## src/rtl/gpu_mem_pkg.sv

```systemverilog
// Shared pROM access types and default geometry for the GPU memory path.
package gpu_mem_pkg;

    localparam int PROM_ADDR_W = 16;
    localparam int PROM_DATA_W = 8;
    localparam int PROM_LAT    = 2;

    // Wide enough for any burst limit in 1..255.
    localparam int BURST_W     = 8;

    typedef struct packed {
        logic valid;
        logic port;
    } rd_tag_t;

    typedef enum logic {
        PORT0 = 1'b0,
        PORT1 = 1'b1
    } port_e;

endpackage

```

## src/rtl/rd_tag_pipe.sv

```systemverilog
// LAT-deep shift register of read tags. Each entry records whether a read was
// issued and which port issued it. A port 0 flush kills every port 0 entry
// in flight, including the one being loaded. Port 1 entries are left alone.
module rd_tag_pipe
    import gpu_mem_pkg::*;
#(
    parameter int LAT = PROM_LAT
) (
    input  logic    clk,
    input  logic    rst,
    input  rd_tag_t i_tag,
    input  logic    i_flush0,
    output rd_tag_t o_tag
);

    rd_tag_t r_stage [LAT];

    function automatic rd_tag_t flush_mask(input rd_tag_t t, input logic f);
        rd_tag_t m;
        m = t;
        if (f && (t.port == 1'b0)) begin
            m.valid = 1'b0;
        end
        return m;
    endfunction

    // Shift the tags one stage per cycle and drop port 0 entries on a flush.
    always_ff @(posedge clk) begin
        if (rst) begin
            for (int k = 0; k < LAT; k++) begin
                r_stage[k] <= '0;
            end
        end else begin
            r_stage[0] <= flush_mask(i_tag, i_flush0);
            for (int k = 1; k < LAT; k++) begin
                r_stage[k] <= flush_mask(r_stage[k-1], i_flush0);
            end
        end
    end

    assign o_tag = r_stage[LAT-1];

endmodule

```

## src/rtl/prom_arbiter.sv

```systemverilog
// Two-port read arbiter in front of the single-port pROM. Port 0 is the pixel
// stream and port 1 is a secondary fetcher. The arbiter uses round-robin with
// bounded bursts. A tag pipeline steers returned data back to the port that
// issued the read.
module prom_arbiter
    import gpu_mem_pkg::*;
#(
    parameter int ADDR_W = PROM_ADDR_W,
    parameter int DATA_W = PROM_DATA_W,
    parameter int LAT    = PROM_LAT,
    parameter int BURST  = 8
) (
    input  logic              clk,
    input  logic              rst,
    input  logic              i_req0,
    input  logic [ADDR_W-1:0] i_addr0,
    output logic              o_gnt0,
    output logic              o_rvalid0,
    input  logic              i_flush0,
    input  logic              i_req1,
    input  logic [ADDR_W-1:0] i_addr1,
    output logic              o_gnt1,
    output logic              o_rvalid1,
    output logic [DATA_W-1:0] o_rdata,
    output logic              o_prom_ce,
    output logic [ADDR_W-1:0] o_prom_ad,
    input  logic [DATA_W-1:0] i_prom_dout
);

    localparam logic [BURST_W-1:0] BURST_C = BURST_W'(BURST);

    port_e              r_owner;
    port_e              w_owner_nxt;
    logic [BURST_W-1:0] r_burst;
    logic [BURST_W-1:0] w_burst_nxt;
    port_e              w_win;
    logic               w_req0;
    logic               w_gnt0;
    logic               w_gnt1;
    logic               w_gnt_any;
    rd_tag_t            w_tag_in;
    rd_tag_t            w_tag_out;
    logic               w_rv0;
    logic               w_rv1;
    logic [DATA_W-1:0]  r_rdata;

    // Grant decision. A zero burst count means no run is in progress, for
    // example after reset or an idle cycle. In that case a tie goes to the
    // port that is not the owner. With owner=PORT1 out of reset, port 0 wins
    // the first tie.
    always_comb begin
        w_req0 = i_req0 & ~i_flush0;
        w_win  = PORT0;
        w_gnt0 = 1'b0;
        w_gnt1 = 1'b0;
        if (!rst) begin
            if (w_req0 && i_req1) begin
                if ((r_burst != '0) && (r_burst < BURST_C)) begin
                    w_win = r_owner;
                end else begin
                    w_win = (r_owner == PORT0) ? PORT1 : PORT0;
                end
                w_gnt0 = (w_win == PORT0);
                w_gnt1 = (w_win == PORT1);
            end else if (w_req0) begin
                w_win  = PORT0;
                w_gnt0 = 1'b1;
            end else if (i_req1) begin
                w_win  = PORT1;
                w_gnt1 = 1'b1;
            end
        end
    end

    assign w_gnt_any = w_gnt0 | w_gnt1;

    // Ownership and burst bookkeeping for the next cycle.
    always_comb begin
        w_owner_nxt = r_owner;
        w_burst_nxt = '0;
        if (w_gnt_any) begin
            if (w_win == r_owner) begin
                w_burst_nxt = (r_burst >= BURST_C) ? BURST_C : r_burst + 1'b1;
            end else begin
                w_owner_nxt = w_win;
                w_burst_nxt = BURST_W'(1);
            end
        end
    end

    // Ownership state register.
    always_ff @(posedge clk) begin
        if (rst) begin
            r_owner <= PORT1;
            r_burst <= '0;
        end else begin
            r_owner <= w_owner_nxt;
            r_burst <= w_burst_nxt;
        end
    end

    assign o_gnt0    = w_gnt0;
    assign o_gnt1    = w_gnt1;
    assign o_prom_ce = w_gnt_any;
    assign o_prom_ad = w_gnt0 ? i_addr0 : (w_gnt1 ? i_addr1 : '0);

    assign w_tag_in = '{valid: w_gnt_any, port: w_gnt1};

    rd_tag_pipe #(
        .LAT (LAT)
    ) u_tag_pipe (
        .clk      (clk),
        .rst      (rst),
        .i_tag    (w_tag_in),
        .i_flush0 (i_flush0),
        .o_tag    (w_tag_out)
    );

    // A flush in the same cycle also suppresses a port 0 return that is
    // already at the last stage.
    assign w_rv0 = ~rst & w_tag_out.valid & ~w_tag_out.port & ~i_flush0;
    assign w_rv1 = ~rst & w_tag_out.valid &  w_tag_out.port;

    // Keep the last delivered word so o_rdata is stable between returns.
    always_ff @(posedge clk) begin
        if (rst) begin
            r_rdata <= '0;
        end else if (w_rv0 | w_rv1) begin
            r_rdata <= i_prom_dout;
        end
    end

    assign o_rvalid0 = w_rv0;
    assign o_rvalid1 = w_rv1;
    assign o_rdata   = rst ? '0 : ((w_rv0 | w_rv1) ? i_prom_dout : r_rdata);

endmodule

```

## config.mk

```make
export PLATFORM = asap7
export DESIGN_NAME = prom_arbiter
export DESIGN_NICKNAME = d
export VERILOG_FILES = /design/src/rtl/gpu_mem_pkg.sv /design/src/rtl/rd_tag_pipe.sv /design/src/rtl/prom_arbiter.sv
export SDC_FILE = /design/constraint.sdc
export NUM_CORES = 1
export LEC_CHECK = 0
export BUFFER_PORTS_ARGS = -buffer_cell BUFx4_ASAP7_75t_R
export CAP_MARGIN = 10
export CORE_MARGIN = 2
export CORE_UTILIZATION = 41
export CORNER = WC
export DETAILED_ROUTE_END_ITERATION = 10
export GPL_TIMING_DRIVEN = 0
export PLACE_DENSITY_LB_ADDON = 0.08
export SLEW_MARGIN = 5
export SYNTH_ARGS = -nofsm -noshare
export SYNTH_HDL_FRONTEND = slang
export SYNTH_SLANG_ARGS = --single-unit
export TNS_END_PERCENT = 5
```

## constraint.sdc

```tcl
# times in ps, capacitances in fF
create_clock -name clk -period 370 [get_ports clk]
set_input_delay 0 -clock clk [delete_from_list [all_inputs] [get_ports clk]]
set_output_delay 0 -clock clk [all_outputs]
set_load 3 [all_outputs]
```

# After elaboration in Yosys (flattened, before gate mapping)
# Memories as Yosys holds them, arrays and structs flattened.
# Index checks and enable logic that the tools add are counted.
# W data, S select, Z words.
# totals
register_bits	17
mem_bits_rw	4
input_bits	45
out_inout_bits	29
wordCells	62
mem_count	1
# mem_list
memory	depth	word_bits	rd	rd_clocked_by_memory_dff	wr	line_no	text
u_tag_pipe.r_stage	2	2	2	0	2	rd_tag_pipe.sv:16	rd_tag_t r_stage [LAT];
# classes
add_sub_neg	1
order_cmp	2
eq_ne	1
n_mux	26
n_bitwise	17
reduce_logical	9
# op_table
op	n
$mux W16	2
$mux W1	19
$mux W8	2
$add A8 B1 Y8 const B	1
$ge A8 B4 Y1 const B	1
$lt A8 B4 Y1 const B	1
$not A1 Y1	8
$reduce_bool A8 Y1	1
$and A1 B1 Y1	5
$logic_and A1 B1 Y1	4
$mux W2	2
$mux W4	1
$or A1 B1 Y1	4
$reduce_or A4 Y1	1
$reduce_or A3 Y1	1
$reduce_and A2 Y1	1
$reduce_or A2 Y1	1
$eq A1 B1 Y1	1

# Longest topological paths before layout
# Gate-level depths: netlist of run 1.
# logic_depth
word_depth	12
ltp_mapped	8
mapped_depth_nobuf	6

# By module
# Synthesis of run 1 repeated with hierarchy kept, for this count alone.
# unflattened
cells_unflattened	136
hier_area_um2	18.181
# by_module_without_submodules
mod	n_inst	cells_each	area_per_inst_um2	seq_area_each_um2
prom_arbiter	1	121	16.067	4.957
rd_tag_pipe	1	15	2.114	1.166

# Worst setup path after synthesis of run 1
# No wires, ideal clock.
# synth_timing
kind	flip-flop to flip-flop
from	reg r_burst[5]
to	reg r_owner
t_arrival_ps	341.5
path_slack_ps	-1.0
path_stages_with_launch	8
path_buffers	2
period_less_slack_ps	371.0
cell_sequence	DFFHQNx1 > AND5x2 > AND2x4 > XNOR2x1 > OR2x2 > BUFx6f > BUFx12f > AO221x2
# synth_between
elab_chain_len	10
elab_cells_between_ends	15
cone_classes	1 x order compare; 1 x eq/ne; 7 x mux; 3 x bitwise; 3 x reduce/logical
# synth_rtl
item	line_no	text
start, declared	prom_arbiter.sv:34	logic [BURST_W-1:0] r_burst;
start signal, assigned	prom_arbiter.sv:98	r_burst <= w_burst_nxt;
$lt A8 B4 Y1 or $reduce_bool A8 Y1 (tied branches)	prom_arbiter.sv:58	if ((r_burst != '0) && (r_burst < BURST_C)) begin
$logic_and A1 B1 Y1 *	prom_arbiter.sv:58	
$mux W1 *	prom_arbiter.sv:58	
$mux W1 *	prom_arbiter.sv:57	if (w_req0 && i_req1) begin
$mux W1 *	prom_arbiter.sv:56	if (!rst) begin
$mux W1 or $not A1 Y1 (tied branches)	prom_arbiter.sv:57, prom_arbiter.sv:63	
$mux W1 (on tied branches)	prom_arbiter.sv:56, prom_arbiter.sv:57	
$eq A1 B1 Y1 or $mux W1 (tied branches)	prom_arbiter.sv:82, prom_arbiter.sv:56	
$not A1 Y1 (no line) or $or A1 B1 Y1 (tied branches)	n/a	
$reduce_and A2 Y1 (no line)	n/a	
end signal, assigned	prom_arbiter.sv:97	r_owner <= w_owner_nxt;
end, declared	prom_arbiter.sv:32	port_e r_owner;
# Mark *: on every way between the ends. The rest lies on a longest branch, timed or not. The select of a mux whose other input is x is not followed.
# A chain may end at the register's enable or synchronous reset.

# Worst setup path after layout of run 1
# layout_timing
from	reg r_burst[5]
to	out o_prom_ad[10]
# layout_between
elab_chain_len	9
elab_cells_between_ends	13
cone_classes	1 x order compare; 9 x mux; 1 x bitwise; 2 x reduce/logical
# layout_rtl
item	line_no	text
$lt A8 B4 Y1 or $reduce_bool A8 Y1 (tied branches)	prom_arbiter.sv:58	
$logic_and A1 B1 Y1 *	prom_arbiter.sv:58	
$mux W1 *	prom_arbiter.sv:58	
$mux W1 *	prom_arbiter.sv:57	
$mux W1 *	prom_arbiter.sv:56	
$mux W1 or $not A1 Y1 (tied branches)	prom_arbiter.sv:57, prom_arbiter.sv:63	
$mux W1 (on tied branches)	prom_arbiter.sv:56, prom_arbiter.sv:57	
$mux W16 or $mux W1 (tied branches)	prom_arbiter.sv:105, prom_arbiter.sv:56	
$mux W16 *	prom_arbiter.sv:105	assign o_prom_ad = w_gnt0 ? i_addr0 : (w_gnt1 ? i_addr1 : '0);
end, declared	prom_arbiter.sv:26	output logic [ADDR_W-1:0] o_prom_ad,
# Marks and branches as above.

==> results of run 1 <==
==> layout make-up <==
type / instances / share of cell area
Timing Repair Buffer: 89 / 0.353
Multi-Input combinational cell: 68 / 0.279
Sequential cell: 21 / 0.221
Buffer: 15 / 0.0683
Tap cell: 46 / 0.0483
Inverter: 9 / 0.0142
Clock buffer: 4 / 0.0105
Tie cell: 4 / 0.00631
==> critical path: stages, from the launching register on <==
cell and delay [ps]:
DFFHQNx1 86, AND5x2 65, AND2x4 32, XNOR2x1 38
AOI21x1 33, BUFx3 40, AO32x1 50, BUFx6f 30
==> path summary, 6_finish.rpt <==
kind                            start                  endpoint  slack (ps)
min reg2reg  u_tag_pipe.r_stage[0][1]  u_tag_pipe.r_stage[0][3]          97
min                               rst                   r_owner           8
max reg2reg                r_burst[5]                   r_owner          12
max                        r_burst[5]             o_prom_ad[10]         -74
==> repair_timing <==
action | CTS | global route
hold buffers | 6 | 2
endpoints found under the setup margin | 30 | 26
pin swaps | 14 | 7
resized for setup | 66 | 3
endpoints found under the hold margin | 3 | 1
setup buffers | 6 | 1
cloned | 2 | 0
==> per-layer routing <==
metal / up-vias / share of wire / wire length (um) / track usage
M7: - / 0 / 0 / 0
M6: 6 / 0 / 0 / 0
M5: 6 / 0.17 / 83 / 0.0543
M2: 735 / 0.28 / 137 / 0.0812
M4: 57 / 0.10 / 50 / 0.0360
M3: 104 / 0.44 / 216 / 0.0995
M1: 598 / - / - / -
==> stage by stage <==
| stage | area (um^2) | std cells | power (mW) |
|---|---|---|---|
| finish | 27.7 | 256 | 0.119 |
| global route | 27.7 | 256 | 0.123 |
| CTS | 27.4 | 253 | 0.119 |
| detailed placement | 25.8 | 252 | 0.0947 |
| global placement | 25.8 | 252 | 0.0942 |
| floorplan | 17.0 | 133 | 0.0768 |
==> registers in the layout, summed over array words and instances, names as in the netlist <==
register / flops
r_burst: 8
r_rdata: 8
r_owner: 1
u_tag_pipe.r_stage: 4
==> synth_stat cells, types with 3 or more instances <==
cell type and n:
OR3x1 4, INVx1 9, OA211x2 8, NAND2x1 11
DFFHQNx1 21, BUFx2 20, OR2x2 3, AND2x2 6
AO32x1 16, BUFx3 9
==> cell families after synthesis <==
group,synth area share
buf+inv,0.189
xor+xnor,0.0199
compound gates,0.221
other cells,0.00260
simple gates,0.203
flops,0.363
==> where the power goes <==
group / leakage [nW] / switching, mW / internal, mW
Sequential: 58.1 / 0.00111 / 0.0545
Combinational: 419 / 0.0146 / 0.0247
Clock: 3.77 / 0.0149 / 0.00858
==> flow_metrics.tcl, run 1 <==
set metrics [dict create \
    numPortBuffers 73 \
    dominantRegCellSynth "DFFHQNx1" \
    h-tree-depth 1 \
    leakagePower_nw 481 \
    die_area_um2 108 \
    layout_commonest_cell "BUFx4" \
    drive_above_1_share 0.633 \
    setup_tns_ps -1566 \
    synth_top_area_cell "DFFHQNx1" \
    clkLatencyLatePin_ps 68 \
    area.growth.synth_to_final_pct 64.6 \
    rsz0062_at_grt "yes" \
    avgSynthCellArea_um2 0.130 \
    final_util 0.707 \
    powerDensity_nw_per_um2 4280 \
    drtIter0Drc 38 \
    whs_ps 8.25 \
    fin_nets 256 \
    cts_buffers 3 \
    path_class "flip-flop to primary output" \
    setup_violations 26 \
    cts_tree "built" \
    grt_first_pass_wirelength_um 752 \
    globalRouteOverflowTotal 0 \
    grt_pass1_vias 1565 \
    synth_top_area_share 0.363 \
    yosysUniqueCellTypes 28 \
    n_antenna_cell 0 \
    violations "negative setup slack" \
    yosysWarnings 1 \
    fmax_mhz 2250 \
    regArea_um2 6.12 \
    coreArea_um2 39.2 \
    clkTransAtPathRegs_ps 53 \
    synthTopCellsByArea "DFFHQNx1, AO32x1, BUFx2, NAND2x1, OA211x2" \
    ys_seq_area_frac 0.363 \
    place_ws_ps -49.3 \
    start_util 0.430 \
    grt_max_degree 12 \
    min_period_ps 444 \
    finalHoldViolations 0 \
    multi_input_area_um2 7.73 \
    synth_area_um2 16.9 \
    chipHeight_um 10.4 \
    via_per_inst 5.88 \
    via_count 1506 \
    finalCritPeriodShare 1.20 \
    gp_congestion 0.521 \
    cp.required_ps 370 \
    routed_wl_um 488 \
    drv_cap 0 \
    grt_usage 0.0541 \
    crit_path_start_kind "flip-flop" \
    setup_ws_ps -73.9 \
    crit_fanout 5 \
    maxSlewHeadroom 0.821 \
    irDropWorstVdd_v 0.00124 \
    pin_count 74 \
    final_cell_mix "BUFx4, BUFx6f, BUFx2" \
    yosys_register_bits 21 \
    tightest_slew_ps 57.4 \
    routedWlPerCell_um 1.91 \
    drc 0 \
    hold_depth 3 \
    syn-instance-count 130 \
    maxSlewViolCount 0 \
    async_flop_share 0 \
    cts.sinks 21 \
    postRouteAntennaNets 0 \
    worstSetupEndpointType "primary output" \
    min_path_type "primary input to flip-flop" \
    clock-root-buffer "BUFx2" \
    clockBufferDepth 2 \
    status "finished, violations left" \
    rows 23 \
    first_pass_iters 2 \
    chipWidth_um 10.4 \
    dpl.hpwl_um 400 \
    clock_skew_ps 6.84 \
    worstPathArrival_ps 444 \
    fill_cells 227 \
    rr_worst_depth 6 \
]
Note: power is estimated with default switching activity, not from simulation.
==> run 2, diff against run 1 <==
PLACE_DENSITY_LB_ADDON = 0.05   (was 0.08)
==> run 2 against run 1 <==
The flow still finishes with violations (negative setup slack); largest power group unchanged; non-clock buffer count decreased by 4; clock skew hardly changed; global-route usage barely moved; clock power barely moved; sequential power barely moved; total power down 1.2%; via count is 0.73% lower; sequential share of layout area increased by 0.51 points; clock-buffer cell count unchanged; cell count down 2.0%.
==> flow_metrics.tcl, run 2 (synthesis results as in run 1) <==
set metrics [dict create \
    r2r-end "r_owner" \
    worstPathArrival_ps 450 \
    finalCritPeriodShare 1.22 \
    leakagePower_nw 463 \
    setup_violations 26 \
    rsz0062_at_grt "yes" \
    crit_path_start_kind "flip-flop" \
    pin_count 74 \
    cts_buffers 3 \
    largestRegisters "r_burst (8), r_rdata (8), u_tag_pipe.r_stage (4)" \
    status "finished, violations left" \
    gp_congestion 0.524 \
    irDropWorstVdd_v 0.00148 \
    die_area_um2 108 \
    grt_pass1_vias 1556 \
    chipWidth_um 10.4 \
    worstSetupEndpointType "primary output" \
    clock-root-buffer "BUFx2" \
    grt_first_pass_wirelength_um 744 \
    dpl.hpwl_um 414 \
    via_count 1495 \
    routed_wl_um 494 \
    cts_tree "built" \
    cts.sinks 21 \
    drive_above_1_share 0.624 \
    drc 0 \
    grt_max_degree 12 \
    endpoint "o_prom_ad[12]" \
    via_per_inst 5.96 \
    final_util 0.691 \
    drtIter0Drc 34 \
    r2r-start "r_burst[4]" \
    regToRegSetupSlack_ps 5 \
    first_pass_iters 3 \
    clkTransAtPathRegs_ps 52 \
    violations "negative setup slack" \
    final_cell_mix "BUFx4, BUFx6f, DFFHQNx1" \
    setup_tns_ps -1620 \
    whs_ps 3.66 \
    globalRouteOverflowTotal 0 \
    fmax_mhz 2220 \
    grt_usage 0.0538 \
    n_antenna_cell 0 \
    setup_ws_ps -79.7 \
    maxSlewViolCount 0 \
    chipHeight_um 10.4 \
    numPortBuffers 73 \
    start_util 0.430 \
    finalHoldViolations 0 \
    path_class "flip-flop to primary output" \
    routedWlPerCell_um 1.97 \
    area.growth.synth_to_final_pct 60.9 \
    clockBufferDepth 2 \
    rows 23 \
    min_path_type "primary input to flip-flop" \
    min_period_ps 450 \
    maxSlewHeadroom 0.792 \
    h-tree-depth 1 \
    powerDensity_nw_per_um2 4330 \
    setup.worst_path.start "r_burst[4]" \
    postRouteAntennaNets 0 \
    cp.required_ps 370 \
    drv_cap 0 \
    clkLatencyLatePin_ps 69 \
    coreArea_um2 39.2 \
    rr_worst_depth 6 \
    layout_commonest_cell "BUFx4" \
    tightest_slew_ps 66.5 \
    fin_nets 251 \
    crit_fanout 5 \
    clock_skew_ps 6.89 \
]
==> run 2: cell types whose count changed in the layout (fill, tap and decap cells not counted) <==
| cell | delta |
|---|---|
| BUFx3 | +3 |
| OR2x2 | -1 |
| BUFx2 | -5 |
| BUFx4 | +2 |
| AND2x2 | +1 |
| AND2x4 | -1 |
| BUFx6f | -4 |
==> run 2: routing by layer <==
layer | part of all wire | wire (um) | global-route usage | vias to the layer above
M3 | 0.45 | 222 | 0.103 | 113
M6 | 0 | 0 | 0 | 2
M2 | 0.26 | 130 | 0.0759 | 727
M5 | 0.18 | 91 | 0.0558 | 2
M7 | 0 | 0 | 0 | -
M4 | 0.099 | 49 | 0.0337 | 64
M1 | - | - | - | 587
==> run 2: worst min-delay path by stage <==
stage,depth (start not counted),slack (ps),endpoint,from
6_report,4,4,u_tag_pipe.r_stage[0][2],rst
5_1_grt,4,1,u_tag_pipe.r_stage[0][2],rst
4_1_cts,4,2,u_tag_pipe.r_stage[0][2],rst
3_5_place_dp,2,37,u_tag_pipe.r_stage[0][2],rst
3_3_place_gp,2,35,u_tag_pipe.r_stage[0][2],rst
2_1_floorplan,1,-7,u_tag_pipe.r_stage[0][2],rst
==> run 2: report_power, final <==
group | internal (mW) | switching [mW]
Sequential | 0.0545 | 0.00114
Clock | 0.00858 | 0.0147
Combinational | 0.0238 | 0.0142
==> run 2: layout make-up <==
| cell class | count | area [um^2] |
|---|---|---|
| fillers | 208 | 12.1 |
| inverters | 9 | 0.394 |
| clock buffers | 4 | 0.292 |
| multi-input cells | 67 | 7.58 |
| well taps | 46 | 1.34 |
| flip-flops and latches | 21 | 6.12 |
| tie cells | 4 | 0.175 |
| repair buffers | 85 | 9.43 |
| plain buffers | 15 | 1.78 |
==> run 2: critical path, cell delays in order (launching register included) <==
cell	delay (ps)
DFFHQNx1	89
AND5x2	66
AND2x4	31
XNOR2x1	36
AOI21x1	34
BUFx3	42
AO32x1	50
BUFx6f	30
==> run 2: through the flow <==
step	cell area [um^2]	setup slack [ps]	total power [mW]	cells
3_5_place_dp	25.8	-52.1	0.0948	252
2_1_floorplan	17.0	-0.958	0.0768	133
5_1_grt	27.1	-94.1	0.121	251
3_3_place_gp	25.8	-45.7	0.0942	252
4_1_cts	27.0	-86.3	0.118	250
6_report	27.1	-79.7	0.117	251
==> run 2: timing repair <==
action | 4_1_cts | 5_1_grt
pin swaps | 13 | 5
setup buffers | 5 | 1
hold buffers | 5 | 0
setup endpoints to repair | 30 | 27
endpoints found under the hold margin | 3 | 0
gates cloned | 1 | 0
gates resized for setup | 61 | 1
==> run 3, diff against run 2 <==
BUFFER_PORTS_ARGS = -buffer_cell BUFx2_ASAP7_75t_R   (was -buffer_cell BUFx4_ASAP7_75t_R)
==> run 3 against run 2 <==
Worst hold slack gained 5.8 ps; global-route usage shrank 0.089 points; worst setup slack gained 1.7 ps; sequential share of layout area grew 0.32 points; the flow still finishes with violations (negative setup slack); critical path type unchanged; cell count grew 5.2%.
==> flow_metrics.tcl, run 3 (synthesis results as in run 1) <==
set metrics [dict create \
    status "finished, violations left" \
    violations "negative setup slack" \
    grt_max_degree 12 \
    switching_power_uw 30.8 \
    routed_wl_um 481 \
    min_period_ps 448 \
    rows 23 \
    hold_path_startpoint "i_req1" \
    hold_depth 3 \
    worstPathArrival_ps 448 \
    powerDensity_nw_per_um2 4340 \
    clock-root-buffer "BUFx2" \
    chipWidth_um 10.4 \
    maxSlewViolCount 0 \
    whs_ps 9.46 \
    start_util 0.430 \
    fill_cells 215 \
    fin_nets 264 \
    largestRegisters "r_burst (8), r_rdata (8), u_tag_pipe.r_stage (4)" \
    die_area_um2 108 \
    maxSlewHeadroom 0.803 \
    dp.cells 252 \
    grt_usage 0.0529 \
    postRouteAntennaNets 0 \
    fmax_mhz 2230 \
    p_clk_frac 0.202 \
    globalRouteOverflowTotal 0 \
    regToRegSetupSlack_ps 12 \
    r2r-start "r_burst[5]" \
    crit_path_start_kind "flip-flop" \
    h-tree-depth 1 \
    rr_worst_depth 6 \
    finalHoldViolations 0 \
    r2r-end "r_owner" \
    worstSetupEndpointType "primary output" \
    area.growth.synth_to_final_pct 58.7 \
    p_total_uw 116 \
    gp_congestion 0.529 \
    n_antenna_cell 0 \
    drive_above_1_share 0.647 \
    clkLatencyLatePin_ps 68 \
    dpl.hpwl_um 384 \
    power_frac_comb 0.318 \
    layout_commonest_cell "BUFx2" \
    first_pass_iters 2 \
    tightest_slew_ps 63.1 \
    cts_buffers 3 \
    clockBufferDepth 2 \
    power.share.sequential 0.480 \
    finalCritPeriodShare 1.21 \
    irDropWorstVdd_v 0.00126 \
    clkTransAtPathRegs_ps 52 \
    grt_pass1_vias 1616 \
    cts.sinks 21 \
    pin_count 74 \
    min_to "r_owner" \
    p_int_uw 84.9 \
    drtIter0Drc 11 \
    setup_ws_ps -78.0 \
    grt_first_pass_wirelength_um 746 \
    routedWlPerCell_um 1.82 \
    fin_cells 264 \
    drc 0 \
    coreArea_um2 39.2 \
    clock_skew_ps 5.80 \
    via_count 1509 \
    cp.required_ps 370 \
    path_class "flip-flop to primary output" \
    via_per_inst 5.72 \
    numPortBuffers 73 \
    drv_cap 0 \
    rsz0062_at_grt "yes" \
    swShare 0.265 \
    chipHeight_um 10.4 \
    placed_area_um2 23.6 \
    fin_area_um2 26.7 \
    min_path_type "primary input to flip-flop" \
    final_cell_mix "BUFx2, BUFx6f, DFFHQNx1" \
    leakagePower_nw 442 \
    crit_fanout 5 \
    setup_violations 26 \
    cts_tree "built" \
]
run 3: changes by cell type in the layout (fill, tap and decap cells not counted), sizes merged:
| cell | change |
|---|---|
| BUF | +12 |
| OR2 | +1 |
run 3: power groups by stage:
stage                     Clock [mW]  Sequential [mW]  Combinational (mW)
after global placement             0           0.0581              0.0303
after global routing          0.0258           0.0559              0.0386
after detailed placement           0           0.0582              0.0307
after CTS                     0.0240           0.0557              0.0385
final                         0.0234           0.0557              0.0369
after floorplan                    0           0.0580              0.0188
run 3: what timing repair did:
item / CTS / global route
gates resized for setup: 79 / 4
hold buffers: 10 / 6
endpoints found under the setup margin: 30 / 27
endpoints found under the hold margin: 5 / 6
setup buffers: 5 / 2
cloned: 0 / 2
pin swaps: 9 / 16
run 3: cell type report:
class | instances | area, um^2 | area share
tie cells | 4 | 0.175 | 0.00654
clock buffers | 4 | 0.292 | 0.0109
multi-input cells | 68 | 7.73 | 0.289
inverters | 9 | 0.394 | 0.0147
repair buffers | 97 | 8.95 | 0.335
well taps | 46 | 1.34 | 0.0502
plain buffers | 15 | 1.74 | 0.0649
flip-flops and latches | 21 | 6.12 | 0.229
run 3: metal layers:
layer  GRT usage  wire (um)
M7             0          0
M6             0          0
M5        0.0460         74
M4        0.0323         42
M3         0.107        226
M2        0.0762        138
run 3: critical path: stages, from the launching register on:
cell and delay [ps]:
DFFHQNx1 87, AND5x2 65, AND2x4 32, XNOR2x1 38
AOI21x1 35, BUFx3 41, AO32x1 50, BUFx6f 30
run 3: how the worst max path moves through the flow:
stage	startpoint	endpoint	slack, ps	cells after the start
after floorplan	r_burst[5]	r_owner	-1	7
after CTS	r_burst[4]	o_prom_ad[8]	-96	8
final	r_burst[5]	o_prom_ad[11]	-78	7
after detailed placement	r_burst[0]	o_prom_ad[12]	-42	9
after global placement	r_burst[7]	o_prom_ad[13]	-39	9
after global routing	r_burst[5]	o_prom_ad[14]	-96	7
run 3: metrics by stage:
| step | worst slack, ps | TNS, ps | util |
|---|---|---|---|
| after floorplan | -0.958 | -0.958 | - |
| after global placement | -39.0 | -463 | 0.603 |
| after detailed placement | -42.4 | -564 | 0.603 |
| after CTS | -96.2 | -1898 | 0.695 |
| after global routing | -96.2 | -2042 | 0.682 |
| final | -78.0 | -1597 | 0.682 |
